==> src/rtl/instr_sequencer_pkg.sv <==
// Shared definitions for the instruction sequencer and the control decoder:
// 3-bit state codes, fetch timeout limit and retire counter width.
package instr_sequencer_pkg;

  typedef logic [2:0] state_t;

  localparam state_t RESET_STATE = 3'b000;
  localparam state_t FETCH_INSTR = 3'b001;
  localparam state_t READ_OPS    = 3'b010;
  localparam state_t EXECUTE     = 3'b011;
  localparam state_t WRITEBACK   = 3'b100;

  localparam int              WAIT_W        = 4;
  localparam logic [WAIT_W-1:0] FETCH_TIMEOUT = 4'd15;

  localparam int RETIRE_CNT_W = 16;

endpackage

==> src/rtl/instr_sequencer_fetch_timer.sv <==
// Fetch wait counter and timeout compare for the instruction sequencer.
// The counter sits at zero outside FETCH_INSTR, so every fetch starts from zero.
module seq_fetch_timer
  import instr_sequencer_pkg::*;
(
  input  logic clk,
  input  logic reset,
  input  logic in_fetch,
  input  logic fetch_ack,
  output logic timeout
);

  logic [WAIT_W-1:0] wait_cnt;

  always_ff @(posedge clk) begin
    if (reset) begin
      wait_cnt <= '0;
    end else if (!in_fetch) begin
      wait_cnt <= '0;
    end else if (!fetch_ack) begin
      wait_cnt <= wait_cnt + WAIT_W'(1);
    end
  end

  // An ack in the last allowed cycle still counts as a successful fetch.
  assign timeout = in_fetch && !fetch_ack && (wait_cnt == FETCH_TIMEOUT);

endmodule

==> src/rtl/instr_sequencer.sv <==
// Instruction sequencer FSM: fetch / read operands / execute / writeback,
// with run and single-step control, fetch timeout and an optional retire
// counter enabled by the SEQ_PERF_CNT_EN macro (otherwise retired_cnt is 0).
module instr_sequencer
  import instr_sequencer_pkg::*;
(
  input  logic                    clk,
  input  logic                    reset,
  input  logic                    run,
  input  logic                    step,
  input  logic                    fetch_ack,
  input  logic                    stall,
  output logic [2:0]              current_state,
  output logic                    fetch_req,
  output logic                    instr_done,
  output logic                    busy,
  output logic                    fetch_err,
  output logic [RETIRE_CNT_W-1:0] retired_cnt
);

  state_t state_q;
  state_t state_d;
  logic   fetch_err_q;
  logic   fetch_timeout;

  seq_fetch_timer u_fetch_timer (
    .clk       (clk),
    .reset     (reset),
    .in_fetch  (state_q == FETCH_INSTR),
    .fetch_ack (fetch_ack),
    .timeout   (fetch_timeout)
  );

  always_comb begin
    state_d = RESET_STATE;
    case (state_q)
      RESET_STATE: state_d = ((run || step) && !fetch_err_q) ? FETCH_INSTR : RESET_STATE;
      FETCH_INSTR: begin
        if (fetch_ack)          state_d = READ_OPS;
        else if (fetch_timeout) state_d = RESET_STATE;
        else                    state_d = FETCH_INSTR;
      end
      READ_OPS:    state_d = EXECUTE;
      EXECUTE:     state_d = stall ? EXECUTE : WRITEBACK;
      // A step run (run=0) drops back to idle once its single instruction retires.
      WRITEBACK:   state_d = (run && !fetch_err_q) ? FETCH_INSTR : RESET_STATE;
      default:     state_d = RESET_STATE;
    endcase
  end

  always_ff @(posedge clk) begin
    if (reset) begin
      state_q     <= RESET_STATE;
      fetch_err_q <= 1'b0;
    end else begin
      state_q <= state_d;
      if (fetch_timeout) begin
        fetch_err_q <= 1'b1;
      end
    end
  end

  assign current_state = state_q;
  assign fetch_req     = (state_q == FETCH_INSTR);
  assign instr_done    = (state_q == WRITEBACK);
  assign busy          = (state_q != RESET_STATE);
  assign fetch_err     = fetch_err_q;

`ifdef SEQ_PERF_CNT_EN
  logic [RETIRE_CNT_W-1:0] retired_q;

  always_ff @(posedge clk) begin
    if (reset) begin
      retired_q <= '0;
    end else if (state_q == WRITEBACK) begin
      retired_q <= retired_q + RETIRE_CNT_W'(1);
    end
  end

  assign retired_cnt = retired_q;
`else
  assign retired_cnt = '0;
`endif

endmodule

==> config.mk <==
export PLATFORM = asap7
export DESIGN_NAME = instr_sequencer
export DESIGN_NICKNAME = d
export VERILOG_FILES = /design/src/rtl/instr_sequencer_pkg.sv /design/src/rtl/instr_sequencer_fetch_timer.sv /design/src/rtl/instr_sequencer.sv
export SDC_FILE = /design/constraint.sdc
export NUM_CORES = 1
export LEC_CHECK = 0
export BUFFER_PORTS_ARGS = -buffer_cell BUFx2_ASAP7_75t_R
export CELL_PAD_IN_SITES_DETAIL_PLACEMENT = 1
export CELL_PAD_IN_SITES_GLOBAL_PLACEMENT = 1
export CORE_MARGIN = 1.2
export CORE_UTILIZATION = 26
export CORNER = BC
export CTS_CLUSTER_SIZE = 14
export DETAILED_ROUTE_END_ITERATION = 6
export PLACE_DENSITY_LB_ADDON = 0.1
export SYNTH_ARGS = -nofsm -noshare
export SYNTH_HDL_FRONTEND = slang
export SYNTH_SLANG_ARGS = --single-unit
==> constraint.sdc <==
# times in ps, capacitances in fF
create_clock -name clk -period 350 [get_ports clk]
set_input_delay 0 -clock clk [delete_from_list [all_inputs] [get_ports clk]]
set_output_delay 0 -clock clk [all_outputs]
set_load 1 [all_outputs]
==> results.toml, run 1 <==
[status]
outcome = "finished clean"

[setup_path]
crit_path_max_incr_delay_ps = 55
crit_end = "instr_done"
critPathMaxFanout = 8
r2r_start = "u_fetch_timer.wait_cnt[0]"
crit_cells = 3
cp_data_required_time_ps = 350
r2r_setup_slack_ps = 217
critPathKind = "reg2out"
path_buf_inv = 1
critPathMostFrequentCell = "AND2x2"
worst-r2r-cell-count = 3
critical_path_arrival_ps = 136
crit_slowest_cell = "DFFHQNx1"
r2r_end = "fetch_err"
critPathCaptureType = "output port"
crit_path_start_kind = "flip-flop"
path_delay_family = "flip-flops"
startpoint = "current_state[1]"
crit_chain = "AND2x2 > AND2x2 > BUFx2"

[clock_tree]
h-tree-depth = 1
clock_sinks = 8
ctsHoldBuffers = 4
cts_buffer_depth = 2
path_clk_slew_ps = 11
cts_tree = "built"
post-cts-setup-buffers = 0
cts_resized = 0
numCtsBuffers = 3
cts-root-buf = "BUFx2"
clock_latency_ps = 27

[yosys]
ys_seq_area_share_pct = 32.79
syn_inst = 63
yosys-top-cells-area = "DFFHQNx1, BUFx2, AND3x1"
synth_cell_types = 23
yosysTopAreaCell = "DFFHQNx1"
ys_ff_latch = 8
yosysTopAreaCellShare_pct = 32.79
synthesis.area_um2 = 7.115
ys_warn_count = 1
syn_area_per_cell_um2 = 0.1129

[route]
vias = 504
routed_wl_um = 152
wl_m4_um = 22
drt_first_pass_iters = 3
drtIter0Drc = 35
m2Wirelength_um = 61
routed_via_density = 4.383
drt.antenna.violating_nets = 0
drc = 0
wire_per_inst_um = 1.322
wl_m3_um = 53

[global_routing]
grt_pass1_vias = 566
grtUsageTotal_pct = 3.510
grtUsagem4_pct = 2.541
grt_start_max_net_pins = 11
grt-busiest-layer = "M2"
grt_overflow = 0
m2_usage_pct = 6.974
grt_pass1_wl_um = 253
grt_use_m3_pct = 5.078

[sta]
final-hold-violation-count = 0
finClkSkew_ps = 1.226
relSlewSlack_pct = 81.85
finalCriticalPeriod_ps = 136.2
rsz0062_at_grt = "false"
worst_pin_slew_ps = 58.09
period_share_pct = 38.91
fin_tns_setup_ps = 0
drv_slew = 0
setup_slack_ps = 213.8
setup_viol = 0
max_freq_mhz = 7343

[cells_and_area]
nets = 87
drive_above_1_share_pct = 43.04
layout_commonest_cell = "BUFx2"
syn_to_final_growth_pct = 24.18
diodes = 0
layout_common_cells = "BUFx2, TIELOx1, DFFHQNx1, INVx1, AND3x1"

[placed_design]
port_buffers = 12
place_ws_ps = 213.8
place.gp.congestion = 0.4755
dp_hpwl_um = 123.3

[die]
dieWidth_um = 7.631
fp.dieArea_um2 = 58.23
pin_count = 29
core_area_um2 = 25.19
die_h_um = 7.631
start_util_pct = 28.24
row_count = 18

[power]
leakagePower_uw = 0.004608
ir_drop_uv = 2555
power_density_nw_per_um2 = 9236

[worst_hold_path]
hp-class = "in2reg"

[flow_run]
maxCapViolCount = 0
[synth_stat cells]
library cell,count
AND3x1,5
INVx2,3
DFFHQNx1,8
AO21x1,1
INVx1,5
OR3x2,1
TIELOx1,1
AOI21x1,1
OR5x1,2
OA21x2,3
AO33x2,1
BUFx3,1
OR4x1,2
AND2x2,3
OAI21x1,1
XOR2x2,2
AND4x1,2
NAND2x1,1
BUFx2,16
AND5x1,1
OR2x2,1
AND2x4,1
BUFx4f,1
[how the worst min path moves through the flow]
stage | start | to | slack [ps] | depth (start not counted)
4_1_cts | stall | current_state[2] | 1 | 4
2_1_floorplan | reset | fetch_err | -5 | 1
6_report | stall | current_state[2] | 2 | 4
3_5_place_dp | reset | fetch_err | 10 | 2
5_1_grt | stall | current_state[2] | 2 | 4
3_3_place_gp | reset | fetch_err | 10 | 2
[area by class of cell]
type / count / area, um^2
well taps: 36 / 1.050
inverters: 8 / 0.3937
flip-flops and latches: 8 / 2.333
fillers: 171 / 16.36
clock buffers: 3 / 0.2187
repair buffers: 16 / 1.166
multi-input cells: 28 / 2.974
tie cells: 16 / 0.6998
[flip-flops by register name (all words and copies together) (netlist names)]
| signal | count |
|---|---|
| fetch_err | 1 |
| current_state | 3 |
| u_fetch_timer.wait_cnt | 4 |
[routing by layer]
metal / share of wire [%] / vias up
M7: 0 / -
M6: 0 / 0
M5: 9.2 / 0
M4: 14 / 14
M3: 35 / 38
M2: 40 / 241
M1: - / 211
[metrics by stage]
step                      total power [uW]  util [%]  instances  hold WS [ps]  instance area, um^2
final                                81.61     35.07        115         1.894                8.835
after global routing                 85.05     35.07        115         1.851                8.835
after CTS                            82.21     35.07        115         1.294                8.835
after detailed placement             58.65     33.04        108         9.903                8.325
after global placement               58.73     33.04        108         10.24                8.325
after floorplan                      57.17         -         78        -5.266                7.771
[where the power goes]
part	switching, uW	leakage (uW)	internal [uW]	total (uW)
clock	11.4	0.000130	11.5	22.9
combinational	8.77	0.00317	10.5	19.3
sequential	2.73	0.00131	36.7	39.4
[cell families (layout without fill, tap and decap cells)]
group                  Yosys count  count (layout)  synth area share (%)
AND/OR/NAND/NOR                 19              19                 26.43
other                            1              16                0.6148
buffers and inverters           26              27                 24.80
XOR/XNOR                         2               2                 4.508
flip-flops                       8               8                 32.79
AO/OA/AOI/OAI                    7               7                 10.86
[tightest hold or removal path, cell delays in order]
cell   delay (ps)
BUFx2          10
BUFx2          12
OR5x1          14
INVx1           5
(Power assumes the default switching activity.)
==> run 2: changes to the inputs <==
==> constraint.sdc (replaced) <==
# times in ps, capacitances in fF
create_clock -name clk -period 110 [get_ports clk]
set_input_delay 0 -clock clk [delete_from_list [all_inputs] [get_ports clk]]
set_output_delay 0 -clock clk [all_outputs]
set_load 1 [all_outputs]
==> run 2 against run 1 <==
  * The run now ends with setup timing unresolved
  * Non-clock buffer count up 18
  * Sequential share of layout area shrank 5.2 points
  * Sequential cell count did not move
  * Largest power group unchanged
==> results.toml, run 2 (same netlist as run 1, synthesis figures left out) <==
[status]
outcome = "finished, violations left"
violations = "setup timing"

[route]
drt_first_pass_iters = 1
wl_m4_um = 20
wire_per_inst_um = 1.381
vias = 632
drtIter0Drc = 0
drt.antenna.violating_nets = 0
routed_via_density = 4.716
wl_m3_um = 76
routed_wl_um = 185
drc = 0
m2Wirelength_um = 77

[clock_tree]
cts_tree = "built"
h-tree-depth = 1
numCtsBuffers = 3
cts_buffer_depth = 2
path_clk_slew_ps = 14
clock_latency_ps = 29
clock_sinks = 8
cts-root-buf = "BUFx2"

[setup_path]
critPathCaptureType = "output port"
critical_path_arrival_ps = 136
path_buf_inv = 4
path_delay_family = "buffers and inverters"
crit_chain = "BUFx3 > BUFx6f > AND3x1 > INVx1 > BUFx3"
critPathMostFrequentCell = "BUFx3"
crit_path_start_kind = "flip-flop"
critPathMaxFanout = 4
crit_slowest_cell = "DFFHQNx1"
critPathKind = "reg2out"
crit_path_max_incr_delay_ps = 40
cp_data_required_time_ps = 110

[cells_and_area]
largest-register = "u_fetch_timer.wait_cnt"
largest_register_ffs = 4
instances_no_fill = 134
nets = 105
drive_above_1_share_pct = 56.12
syn_to_final_growth_pct = 55.94
seq_area_um2 = 2.347
layout_common_cells = "BUFx3, TIELOx1, BUFx2, DFFHQNx1, BUFx6f"
layout_commonest_cell = "BUFx3"
diodes = 0
multi_input_area_um2 = 3.047
utilization_pct = 44.04
post-route-cell-area_um2 = 11.10
fill_cells = 188

[sta]
period_share_pct = 123.5
setup_slack_ps = -25.89
setup_viol = 13
max_freq_mhz = 7359
rsz0062_at_grt = "true"
finalCriticalPeriod_ps = 135.9
whs_ps = 1.719
worst_pin_slew_ps = 29.69
drv_slew = 0
finClkSkew_ps = 2.129
final-hold-violation-count = 0
relSlewSlack_pct = 90.72

[global_routing]
grtUsageTotal_pct = 4.063
grt_pass1_wl_um = 301
grt_pass1_vias = 671
grt_start_max_net_pins = 8
grt_overflow = 0

[placed_design]
place_ws_ps = -13.81
placed_area_um2 = 9.419
port_buffers = 12
place.gp.congestion = 0.4589
dp_hpwl_um = 136.2
dp_cells = 120

[die]
fp.dieArea_um2 = 58.23
dieWidth_um = 7.631
die_h_um = 7.631
pin_count = 29
start_util_pct = 28.24
row_count = 18
core_area_um2 = 25.19

[flow_run]
maxCapViolCount = 0

[worst_hold_path]
hp-class = "in2reg"

[power]
leakagePower_uw = 0.008200
power_density_nw_per_um2 = 27220
ir_drop_uv = 6416
-- run 2: changes by cell type in the layout (fill, tap and decap cells not counted), sizes merged --
cell  delta
BUF     +19
-- run 2: final cells by class --
cell class,count,area share (%)
clock buffer,4,2.628
inverter,8,3.811
multi-input combinational,28,27.46
sequential,8,21.16
tap,36,9.461
tie,16,6.307
timing repair buffer,34,29.17
-- run 2: routing by layer --
metal  vias up  share of wire (%)  global-route usage [%]
M1         248                  -                       -
M2         336                 42                   8.100
M3          37                 41                   6.969
M4          11                 11                   2.117
M5           0                6.5                   3.037
M6           0                  0                       0
M7           -                  0                       0
-- run 2: worst reg2reg max path: cells and delay by family (launching register included) --
family                 cells  stage delay [ps]
AO/OA/AOI/OAI              1               16
AND/OR/NAND/NOR            1               18
flip-flops                 1               40
buffers and inverters      4               56
-- run 2: report_power, final --
group | switching [uW] | internal (uW) | leakage [uW] | total, uW
logic | 36.5 | 52.7 | 0.00667 | 89.1
clock network | 42.2 | 48.0 | 0.000174 | 90.3
registers | 5.69 | 117 | 0.00135 | 123
total | 84.4 | 218 | 0.00820 | 302
-- run 2: repair_timing --
item                                   4_1_cts  5_1_grt
hold buffers                                 4        0
gates resized for setup                     12        3
setup buffers                                5        1
setup endpoints to repair                   13       14
pin swaps                                    7        1
endpoints found under the hold margin        3        0
-- run 2: per-stage QoR --
step	power, uW	TNS [ps]
3_5_place_dp	198.9	-83.09
4_1_cts	301.3	-181.6
2_1_floorplan	182.6	-86.48
6_report	302.0	-198.9
3_3_place_gp	199.3	-82.34
5_1_grt	312.9	-262.0
-- run 2: worst paths after layout --
check | startpoint | slack, ps | to | depth (start not counted)
setup / recovery | current_state[2] | -26 | busy | 5
setup reg to reg | current_state[2] | -25 | current_state[1] | 6
hold reg to reg | fetch_err | 40 | fetch_err | 1
hold / removal | stall | 2 | current_state[2] | 4
==> run 3: changes to the inputs <==
--- a/config.mk
+++ b/config.mk
@@ -8,12 +8,12 @@
 export BUFFER_PORTS_ARGS = -buffer_cell BUFx2_ASAP7_75t_R
 export CELL_PAD_IN_SITES_DETAIL_PLACEMENT = 1
 export CELL_PAD_IN_SITES_GLOBAL_PLACEMENT = 1
-export CORE_MARGIN = 1.2
-export CORE_UTILIZATION = 26
+export CORE_UTILIZATION = 29
 export CORNER = BC
 export CTS_CLUSTER_SIZE = 14
 export DETAILED_ROUTE_END_ITERATION = 6
 export PLACE_DENSITY_LB_ADDON = 0.1
+export RECOVER_POWER = 100
 export SYNTH_ARGS = -nofsm -noshare
 export SYNTH_HDL_FRONTEND = slang
 export SYNTH_SLANG_ARGS = --single-unit
==> run 3 against run 2 <==
  * Critical path type unchanged
  * Clock power down 1%
  * Largest cell class unchanged
  * First-iteration DRC count rose by 9
  * Highest routed layer unchanged
  * Total power up 1.5%
  * Hold slack improved by 6.5 ps
  * The flow still finishes with violations (setup timing)
  * Die area fell by 17%
  * Combinational power up 6.4%
==> results.toml, run 3 (same netlist as run 1, synthesis figures left out) <==
[power]
ir_drop_uv = 8702
power_density_nw_per_um2 = 27330
leakagePower_uw = 0.008184

[setup_path]
crit_path_start_kind = "flip-flop"
critPathCaptureType = "output port"
critPathKind = "reg2out"
critPathMostFrequentCell = "BUFx6f"
critical_path_arrival_ps = 133
crit_slowest_cell = "DFFHQNx1"
path_buf_inv = 4
critPathMaxFanout = 3
path_delay_family = "buffers and inverters"
cp_data_required_time_ps = 110
crit_path_max_incr_delay_ps = 39
crit_chain = "BUFx6f > BUFx6f > AND3x1 > INVx1 > BUFx3"

[route]
routed_wl_um = 174
routed_via_density = 4.604
drt.antenna.violating_nets = 0
drc = 0
vias = 617
wire_per_inst_um = 1.299
drt_first_pass_iters = 2
drtIter0Drc = 9

[sta]
period_share_pct = 120.7
worst_pin_slew_ps = 30.80
max_freq_mhz = 7530
fin_tns_setup_ps = -187.0
finalCriticalPeriod_ps = 132.8
drv_slew = 0
setup_viol = 14
relSlewSlack_pct = 90.38
whs_ps = 8.195
final-hold-violation-count = 0
setup_slack_ps = -22.81
rsz0062_at_grt = "true"
finClkSkew_ps = 2.532

[cells_and_area]
utilization_pct = 46.95
drive_above_1_share_pct = 56.12
seq_area_um2 = 2.347
layout_common_cells = "TIELOx1, BUFx2, BUFx3, BUFx6f, DFFHQNx1"
diodes = 0
largest-register = "u_fetch_timer.wait_cnt"
fill_cells = 187
syn_to_final_growth_pct = 57.58
largest_register_ffs = 4
nets = 105
multi_input_area_um2 = 3.047

[die]
die_h_um = 6.953
row_count = 18
start_util_pct = 29.79
core_area_um2 = 23.88
fp.dieArea_um2 = 48.34
dieWidth_um = 6.953
pin_count = 29

[status]
outcome = "finished, violations left"
violations = "setup timing"

[clock_tree]
cts_buffer_depth = 2
clock_latency_ps = 29
h-tree-depth = 1
numCtsBuffers = 3
clock_sinks = 8
path_clk_slew_ps = 14
cts_tree = "built"
cts-root-buf = "BUFx2"

[global_routing]
grt_pass1_wl_um = 285
grt_overflow = 0
grt_start_max_net_pins = 8
grt_pass1_vias = 638
grtUsageTotal_pct = 4.763

[flow_run]
maxCapViolCount = 0

[placed_design]
place.gp.congestion = 0.4778
port_buffers = 12
dp_hpwl_um = 124.2

[worst_hold_path]
hp-class = "in2reg"
[run 3: cell count changes in the layout (fill, tap and decap cells not counted)]
cell    delta
INVx2      -1
BUFx6f     +2
BUFx3      -4
BUFx2      +2
INVx4      +1
[run 3: worst min-delay path, stage by stage]
cell and delay [ps]:
BUFx2 10, BUFx2 18, OAI21x1 8, AND3x1 11
[run 3: through the flow]
step	total power, uW	cells	instance area (um^2)	worst slack (ps)
2_1_floorplan	182.6	78	7.844	-19.62
3_3_place_gp	196.8	118	9.302	-16.17
4_1_cts	305.3	132	11.07	-23.07
3_5_place_dp	196.9	118	9.302	-16.82
6_report	306.5	134	11.21	-22.81
5_1_grt	319.1	134	11.21	-28.24
[run 3: report_power, final]
| part | total [uW] | leakage, uW | internal (uW) | switching (uW) |
|---|---|---|---|---|
| Clock | 89.3 | 0.000174 | 48.0 | 41.3 |
| Combinational | 94.8 | 0.00666 | 56.8 | 38.0 |
| Sequential | 122 | 0.00135 | 117 | 5.42 |
| Total | 306 | 0.00818 | 222 | 84.7 |
[run 3: area by class of cell]
| class | instances | area share, % |
|---|---|---|
| timing repair buffer | 34 | 29.65 |
| multi-input combinational | 28 | 27.18 |
| sequential | 8 | 20.94 |
| tap | 36 | 9.363 |
| tie | 16 | 6.242 |
| inverter | 8 | 4.031 |
| clock buffer | 4 | 2.601 |
[run 3: what timing repair did]
item,CTS,global route
hold buffers,4,2
pin swaps,7,5
setup buffers,6,0
gates resized for setup,17,0
endpoints found under the hold margin,3,2
setup endpoints to repair,13,14
[run 3: routing by layer]
metal | wire (um) | track usage (%) | share of wire (%) | vias up
M1 | - | - | - | 248
M7 | 0 | 0 | 0 | -
M4 | 17 | 2.636 | 9.8 | 15
M6 | 0 | 0 | 0 | 0
M3 | 72 | 8.215 | 41 | 41
M5 | 14 | 4.000 | 8.0 | 0
M2 | 69 | 8.973 | 40 | 313
[run 3: final timing paths]
check / slack [ps] / to / startpoint / cells past startpoint
max: -23 / busy / current_state[2] / 5
min: 8 / u_fetch_timer.wait_cnt[1] / fetch_ack / 4
max reg2reg: -20 / current_state[0] / current_state[2] / 5
min reg2reg: 48 / fetch_err / fetch_err / 2
